<file path="config.mk">
export PLATFORM = asap7
export DESIGN_NAME = mux_arbiter
export DESIGN_NICKNAME = d
export VERILOG_FILES = /design/src/rtl/mux_arbiter.sv
export SDC_FILE = /design/constraint.sdc
export NUM_CORES = 1
export LEC_CHECK = 0
export BUFFER_PORTS_ARGS = -buffer_cell BUFx2_ASAP7_75t_R
export CORE_MARGIN = 1.2
export CORE_UTILIZATION = 52
export CORNER = TC
export CTS_CLUSTER_DIAMETER = 5
export DETAILED_ROUTE_END_ITERATION = 10
export PLACE_DENSITY = 0.77
export SLEW_MARGIN = 40
export SYNTH_ARGS = -nofsm -noshare
export SYNTH_HDL_FRONTEND = slang
export SYNTH_SLANG_ARGS = --single-unit
</file>
<file path="constraint.sdc">
# times in ps, capacitances in fF
create_clock -name clk -period 260 [get_ports clk]
set_input_delay 39 -clock clk [delete_from_list [all_inputs] [get_ports clk]]
set_output_delay 39 -clock clk [all_outputs]
set_load 5 [all_outputs]
</file>
<file path="src/rtl/mux_arbiter.sv">
// Four-input round-robin arbiter with a registered one-hot grant, a data mux driven by
// the grant owner, and forced release after MAX_HOLD cycles when another requester waits.
module mux_arbiter #(
  parameter int WIDTH    = 1,
  parameter int MAX_HOLD = 8
) (
  input  logic             clk,
  input  logic             rst_n,
  input  logic [3:0]       req,
  input  logic [WIDTH-1:0] in0,
  input  logic [WIDTH-1:0] in1,
  input  logic [WIDTH-1:0] in2,
  input  logic [WIDTH-1:0] in3,
  output logic [3:0]       gnt,
  output logic [1:0]       sel,
  output logic             valid,
  output logic [WIDTH-1:0] out,
  output logic             preempt
);

  typedef enum logic {IDLE = 1'b0, GRANT = 1'b1} state_t;

  state_t     state_reg, state_next;
  logic [1:0] ptr_reg, ptr_next;
  logic [1:0] sel_reg, sel_next;
  logic [3:0] gnt_reg, gnt_next;
  logic [7:0] hold_reg, hold_next;
  logic       preempt_reg, preempt_next;

  logic [3:0] rot_req;
  logic [1:0] first_off;
  logic [1:0] pick;
  logic       hold_max;
  logic       others_pending;

  // Rotate the request vector so that bit 0 is always the highest-priority requester.
  generate
    for (genvar gi = 0; gi < 4; gi++) begin : g_rot
      assign rot_req[gi] = req[ptr_reg + 2'(gi)];
    end
  endgenerate

  always_comb begin
    first_off = 2'd0;
    for (int k = 3; k >= 0; k--) begin
      if (rot_req[k]) first_off = 2'(k);
    end
  end

  assign pick           = ptr_reg + first_off;
  assign hold_max       = (hold_reg == 8'(MAX_HOLD));
  assign others_pending = |(req & ~(4'b0001 << sel_reg));

  always_ff @(posedge clk or negedge rst_n) begin
    if (!rst_n) begin
      state_reg   <= IDLE;
      ptr_reg     <= 2'd0;
      sel_reg     <= 2'd0;
      gnt_reg     <= 4'd0;
      hold_reg    <= 8'd0;
      preempt_reg <= 1'b0;
    end else begin
      state_reg   <= state_next;
      ptr_reg     <= ptr_next;
      sel_reg     <= sel_next;
      gnt_reg     <= gnt_next;
      hold_reg    <= hold_next;
      preempt_reg <= preempt_next;
    end
  end

  always_comb begin
    state_next   = state_reg;
    ptr_next     = ptr_reg;
    sel_next     = sel_reg;
    gnt_next     = gnt_reg;
    hold_next    = hold_reg;
    preempt_next = 1'b0;
    case (state_reg)
      IDLE: begin
        gnt_next  = 4'd0;
        hold_next = 8'd0;
        if (|req) begin
          state_next = GRANT;
          sel_next   = pick;
          gnt_next   = 4'b0001 << pick;
          hold_next  = 8'd1;
        end
      end
      GRANT: begin
        if (!req[sel_reg] || (hold_max && others_pending)) begin
          // Every release passes through IDLE, guaranteeing a gap before the next grant.
          state_next   = IDLE;
          gnt_next     = 4'd0;
          hold_next    = 8'd0;
          ptr_next     = sel_reg + 2'd1;
          preempt_next = req[sel_reg];
        end else if (!hold_max) begin
          hold_next = hold_reg + 8'd1;
        end
      end
      default: state_next = IDLE;
    endcase
  end

  assign gnt     = gnt_reg;
  assign sel     = sel_reg;
  assign valid   = (state_reg == GRANT);
  assign preempt = preempt_reg;

  always_comb begin
    out = '0;
    if (valid) begin
      case (sel_reg)
        2'd0:    out = in0;
        2'd1:    out = in1;
        2'd2:    out = in2;
        default: out = in3;
      endcase
    end
  end

endmodule

</file>
==> Word level (Yosys, flattened, before mapping) <==
Cells that the tools add are included.
{ "word_totals": {"output_inout_bits": 9, "inputBits": 10, "register_bits": 18} }
{ "classes": {"eq_ne": 5, "n_reduce_logical": 8, "magnitude_cmp": 5, "n_shift": 2, "bitwise": 3, "mux": 28, "addsub": 6} }
{ "op_table": {"columns": ["op", "count"], "rows": [
  ["8-bit 2-to-1 mux", 2],
  ["8-bit one-hot mux with 2 select lines", 1],
  ["2-bit by 3-bit less-than comparator with 1-bit output (second input constant)", 5],
  ["1-bit 2-to-1 mux", 11],
  ["1-bit binary-select mux with 2-bit select", 5],
  ["8-bit by 1-bit adder with 8-bit output (second input constant)", 1],
  ["8-bit by 4-bit == test with 1-bit output (second input constant)", 1],
  ["2-bit 2-to-1 mux", 4],
  ["4-bit 2-to-1 mux", 2],
  ["4-bit one-hot mux with 2 select lines", 1],
  ["4-bit OR reduction", 2],
  ["1-bit by 2-bit << shifter with 4-bit output (first input constant)", 2],
  ["2-bit by 1-bit adder with 2-bit output (second input constant)", 2],
  ["2-bit adder (second input constant)", 2],
  ["4-bit AND", 1],
  ["4-bit NOT", 1],
  ["2-bit AND reduction", 2],
  ["3-bit by 2-bit != test with 1-bit output (second input constant)", 1],
  ["1-bit one-hot mux with 3 select lines", 1],
  ["2-bit adder", 1],
  ["2-bit by 1-bit == test with 1-bit output (second input constant)", 1],
  ["2-bit == test (second input constant)", 1],
  ["2-bit zero test", 1],
  ["2-bit by 1-bit != test with 1-bit output (second input constant)", 1],
  ["other kinds (5)", 5]
]} }

==> Depth between registers and ports, before layout <==
{ "depth": {"ltp_word": 11, "depth_mapped": 6, "ltp_nobuf": 5} }

==> Worst setup path after synthesis <==
Ideal clock, no wire load.
{ "synth_path": {"path_kind": "reg2reg", "startpoint": "register sel_reg[0], in the netlist sel[0]", "endpoint": "register gnt_reg[1], in the netlist gnt[1]", "n_path_buf": 1, "t_arrival_ps": 242.4, "setup_time_ps": 21.8, "stages_incl_launch_ff": 7, "slack_ps": -4.2, "t_required_ps": 238.2, "period_less_slack_ps": 264.2, "path_cell_list": "DFFASRHQNx1 BUFx6f NAND2x1 OA211x2 OR3x1 AOI21x1 AO32x2"} }
{ "synth_between": {"elab_chain_cells": 7, "elab_cells_between_ends": 10, "cone_classes": "eq/ne (1); shift (1); mux (2); bitwise (2); reduce/logical (4)"} }
{ "synth_rtl": {"columns": ["element", "line_no", "text"], "rows": [
  ["from (decl)", "25", "logic [1:0] sel_reg, sel_next;"],
  ["from (signal assigned)", "65", "sel_reg <= sel_next;"],
  ["1-bit by 2-bit << shifter with 4-bit output", "52", "assign others_pending = |(req & ~(4'b0001 << sel_reg));"],
  ["4-bit NOT", "52", null],
  ["4-bit AND", "52", null],
  ["4-bit OR reduction", "52", null],
  ["1-bit logical AND", "91", "if (!req[sel_reg] || (hold_max && others_pending)) begin"],
  ["1-bit logical OR (*)", "91", null],
  ["2-bit by 1-bit != test with 1-bit output (no line) (*)", null, null],
  ["to (signal assigned)", "66", "gnt_reg <= gnt_next;"],
  ["to (decl)", "26", "logic [3:0] gnt_reg, gnt_next;"]
]} }
Every way passes the cells marked *; elsewhere a longest branch is shown, timed or not. The select of a mux whose other input is x is not followed.
A chain may end at the register's enable or synchronous reset.

==> Worst setup path after layout <==
{ "layout_path": {"startpoint": "register sel_reg[0], in the netlist sel[0]", "endpoint": "output port out"} }
{ "layout_between": {"elab_chain_cells": 3, "elab_cells_between_ends": 5, "cone_classes": "eq/ne (2); mux (2); reduce/logical (1)"} }
{ "layout_rtl": {"columns": ["element", "line_no", "text"], "rows": [
  ["2-bit == test (tied with other cells)", "114", "case (sel_reg)"],
  ["1-bit one-hot mux with 3 select lines (*)", "114", null],
  ["1-bit 2-to-1 mux (*)", "113", "if (valid) begin"],
  ["to (decl)", "17", "output logic [WIDTH-1:0] out,"]
]} }
Every way passes the cells marked *; elsewhere a longest branch is shown, timed or not.

==> impl_metrics.csv <==
group,metric,value,unit
floorplanning,die_w,8.36,um
sta,worst_pin_slew,80.8,ps
pwr,clkPwrFrac,10.0,%
pwr,power.total,0.000500,W
logic_synthesis,synth_cell_type_count,35,
worst_setup_path,r2r-start,"sel[0]$_DFFE_PN0P_",
pwr,p_leak,16.4,nW
logic_synthesis,synth_top_flop_cell,"DFFASRHQNx1",
worst_hold_path,hold_path_class,"in2async",
sta,hold_viol,0,
worst_setup_path,endpoint_kind,"output pin",
final_layout,diodes,0,
placed_design,hpwl,291,um
pwr,p_sw,0.000220,W
sta,fin_skew,3.78,ps
floorplanning,rows,21,
run_status,outcome,"complete, but fails checks",
pwr,combPwrFrac,64.9,%
worst_setup_path,crit_top_cell,"BUFx6f",
placed_design,gp_congestion,0.482,
detailed_routing,wire_per_inst,1.62,um
worst_setup_path,endpoint,"out",
logic_synthesis,yosys.area.top_type_share,36.9,%
worst_setup_path,worst-path-buf-inv,2,
logic_synthesis,yosys-top-cells-count,"18 x DFFASRHQNx1, 13 x INVx1, 12 x NAND2x1",
logic_synthesis,synthCells,133,
clock_tree,clock-sinks,18,
worst_setup_path,crit_required,221,ps
pwr,power_density,21300,nW/um^2
floorplanning,die_y,8.36,um
flow_run,cap_violations,0,
worst_setup_path,path_max_fanout,4,
grt,grt_usage,6.90,%
logic_synthesis,yosysWarnings,1,
run_status,failed_checks,"setup timing",
clock_tree,cts_tree,"built",
clock_tree,cts_buffer_depth,2,
sta,layout_setup_ws,-30.5,ps
pwr,p_sw_share,44.1,%
floorplanning,io-pin-count,19,
sta,rsz0062_at_grt,"yes",
clock_tree,clkTransAtPathRegs,31,ps
clock_tree,cts_max_level,1,
floorplanning,start_util,55.4,%
logic_synthesis,synth.avg_cell_area,0.139,um^2
worst_setup_path,arrival,251,ps
detailed_routing,ant_nets,0,
grt,grt_max_degree,19,
worst_setup_path,regToRegSetupSlack,-20,ps
logic_synthesis,synth_seq_cells,18,
detailed_routing,initialDrtViolationCount,34,
detailed_routing,via_per_inst,6.41,
floorplanning,core_area,33.4,um^2
sta,setup_tns,-282,ps
worst_setup_path,ff2ff_path_depth,8,
worst_setup_path,cp_cell_sequence,"BUFx6f > AND2x2 > AO21x1 > OR2x2 > OA211x2 > BUFx6f",
worst_setup_path,startpoint,"sel[0]$_DFFE_PN0P_",
worst_setup_path,critPathKind,"reg2out",
floorplanning,dieArea,70.0,um^2
final_layout,syn2layout_area_growth,27.0,%
final_layout,drive_above_1_share,40.6,%
pwr,p_int,0.000279,W
final_layout,largest_reg_flops,8,
sta,fin_crit,290,ps
sta,slew_violations,0,
logic_synthesis,netlist.top_cell.by_area,"DFFASRHQNx1",
sta,post-route-period-util,112,%
pwr,p_seq_share,25.1,%
pwr,peakVddDrop,14100,uV
logic_synthesis,async_flop_share,100,%
sta,maxSlewHeadroom,74.7,%
clock_tree,cts_root_buf,"BUFx2",
logic_synthesis,synthTopCellsByArea,"DFFASRHQNx1 37%, NAND2x1 5.7%, AO21x1 4.3%",
final_layout,final_nets,198,
grt,grt_pass1_vias,1360,
worst_setup_path,crit_family,"flip-flops",
final_layout,n_fill_cell,180,
detailed_routing,post-route-drc-count,0,
logic_synthesis,synth_most_common_cell,"DFFASRHQNx1",
logic_synthesis,syn_area,18.5,um^2
detailed_routing,drt_first_pass_iters,2,
clock_tree,numCtsBuffers,3,
grt,grt_pass1_wl,617,um
sta,fmax,3440,MHz
detailed_routing,vias,1469,
worst_setup_path,path_depth,6,
worst_setup_path,cp-start-kind,"register",
placed_design,port_buffers,18,
sta,setup_violations,17,
logic_synthesis,yosysSeqAreaShare,36.9,%
grt,overflow,0,
worst_setup_path,critPathSlowestCell,"DFFASRHQNx1",
clock_tree,clock_latency,45,ps
worst_setup_path,worstReg2RegEnd,"ptr_reg[1]$_DFFE_PN0P_",
detailed_routing,wirelength,370,um
worst_setup_path,crit_path_max_incr_delay,64,ps
-- worst reg2reg max path, stage by stage, from the launching register on --
cell         delay, ps
DFFASRHQNx1         64
BUFx6f              23
BUFx3               25
AND2x2              23
AO21x1              22
OA33x2              47
BUFx6f              25
AND2x2              21
AOI211x1            15
-- metal layers --
metal | GRT usage (%) | up-vias | wire length, um
M6 | 0 | 0 | 0
M7 | 0 | - | 0
M2 | 16.0 | 804 | 137
M3 | 13.8 | 88 | 180
M5 | 1.68 | 0 | 15
M4 | 2.22 | 14 | 38
M1 | - | 563 | -
-- stage by stage --
stage	hold WS, ps	util [%]	worst slack, ps	area [um^2]	std cells
floorplan	17.8	-	0.194	19.2	150
global placement	52.0	67.9	-0.967	22.7	222
detailed placement	52.2	67.9	-5.11	22.7	222
CTS	11.8	70.2	-31.5	23.4	229
global route	10.2	70.4	-39.2	23.5	229
finish	11.2	70.4	-30.5	23.5	229
-- final cells by class --
class	instances	area (um^2)	area share, %
sequential	18	6.82	29.1
inverter	16	0.758	3.23
timing repair buffer	38	3.24	13.8
clock buffer	4	0.394	1.68
tie	18	0.787	3.35
tap	42	1.22	5.21
multi-input combinational	93	10.3	43.7
-- how the worst min path moves through the flow --
stage	to	startpoint	cells past startpoint
after floorplan	gnt[0]$_DFFE_PN0P_	rst_n	0
after detailed placement	preempt$_DFF_PN0_	rst_n	1
final	preempt$_DFF_PN0_	rst_n	2
after global placement	hold_reg[5]$_DFFE_PN0P_	rst_n	1
after CTS	preempt$_DFF_PN0_	rst_n	2
after global routing	preempt$_DFF_PN0_	rst_n	2
-- power groups by stage --
stage | clock [W] | sequential, W | combinational [W]
2_1_floorplan | 0 | 0.000125 | 0.000246
3_3_place_gp | 0 | 0.000127 | 0.000305
3_5_place_dp | 0 | 0.000128 | 0.000310
4_1_cts | 0.0000510 | 0.000125 | 0.000324
5_1_grt | 0.0000538 | 0.000127 | 0.000340
6_report | 0.0000500 | 0.000126 | 0.000324
-- logic make-up (layout without fill, tap and decap cells) --
group                     Yosys count  count (layout)  synth area share, %
and+or+nand+nor                    47              47                 24.0
AOI/OAI and AO/OA                  42              43                 28.2
buffers and inverters              22              58                 8.12
DFF                                18              18                 36.9
xor gates and xnor gates            3               3                 2.60
other                               1              18                0.236
-- cell usage in the layout (no fill, tap or decap), types with 4 or more instances in the layout --
cell | Yosys | routed
BUFx2 | 1 | 21
INVx1 | 13 | 13
BUFx3 | 1 | 17
AND3x1 | 8 | 8
AO21x1 | 9 | 8
AO22x1 | 6 | 6
OAI21x1 | 5 | 5
NAND2x1 | 12 | 12
AND2x2 | 8 | 8
DFFASRHQNx1 | 18 | 18
OR3x1 | 7 | 7
TIEHIx1 | 1 | 18
OR2x2 | 4 | 4
OA211x2 | 4 | 4
-- repair_timing --
item	CTS	global route
setup buffers	1	0
cloned	1	0
hold endpoints to repair	18	0
gates resized for setup	4	1
hold buffers	1	0
pin swaps	8	1
setup endpoints to repair	8	17
Note: power is estimated with default switching activity, not from simulation.
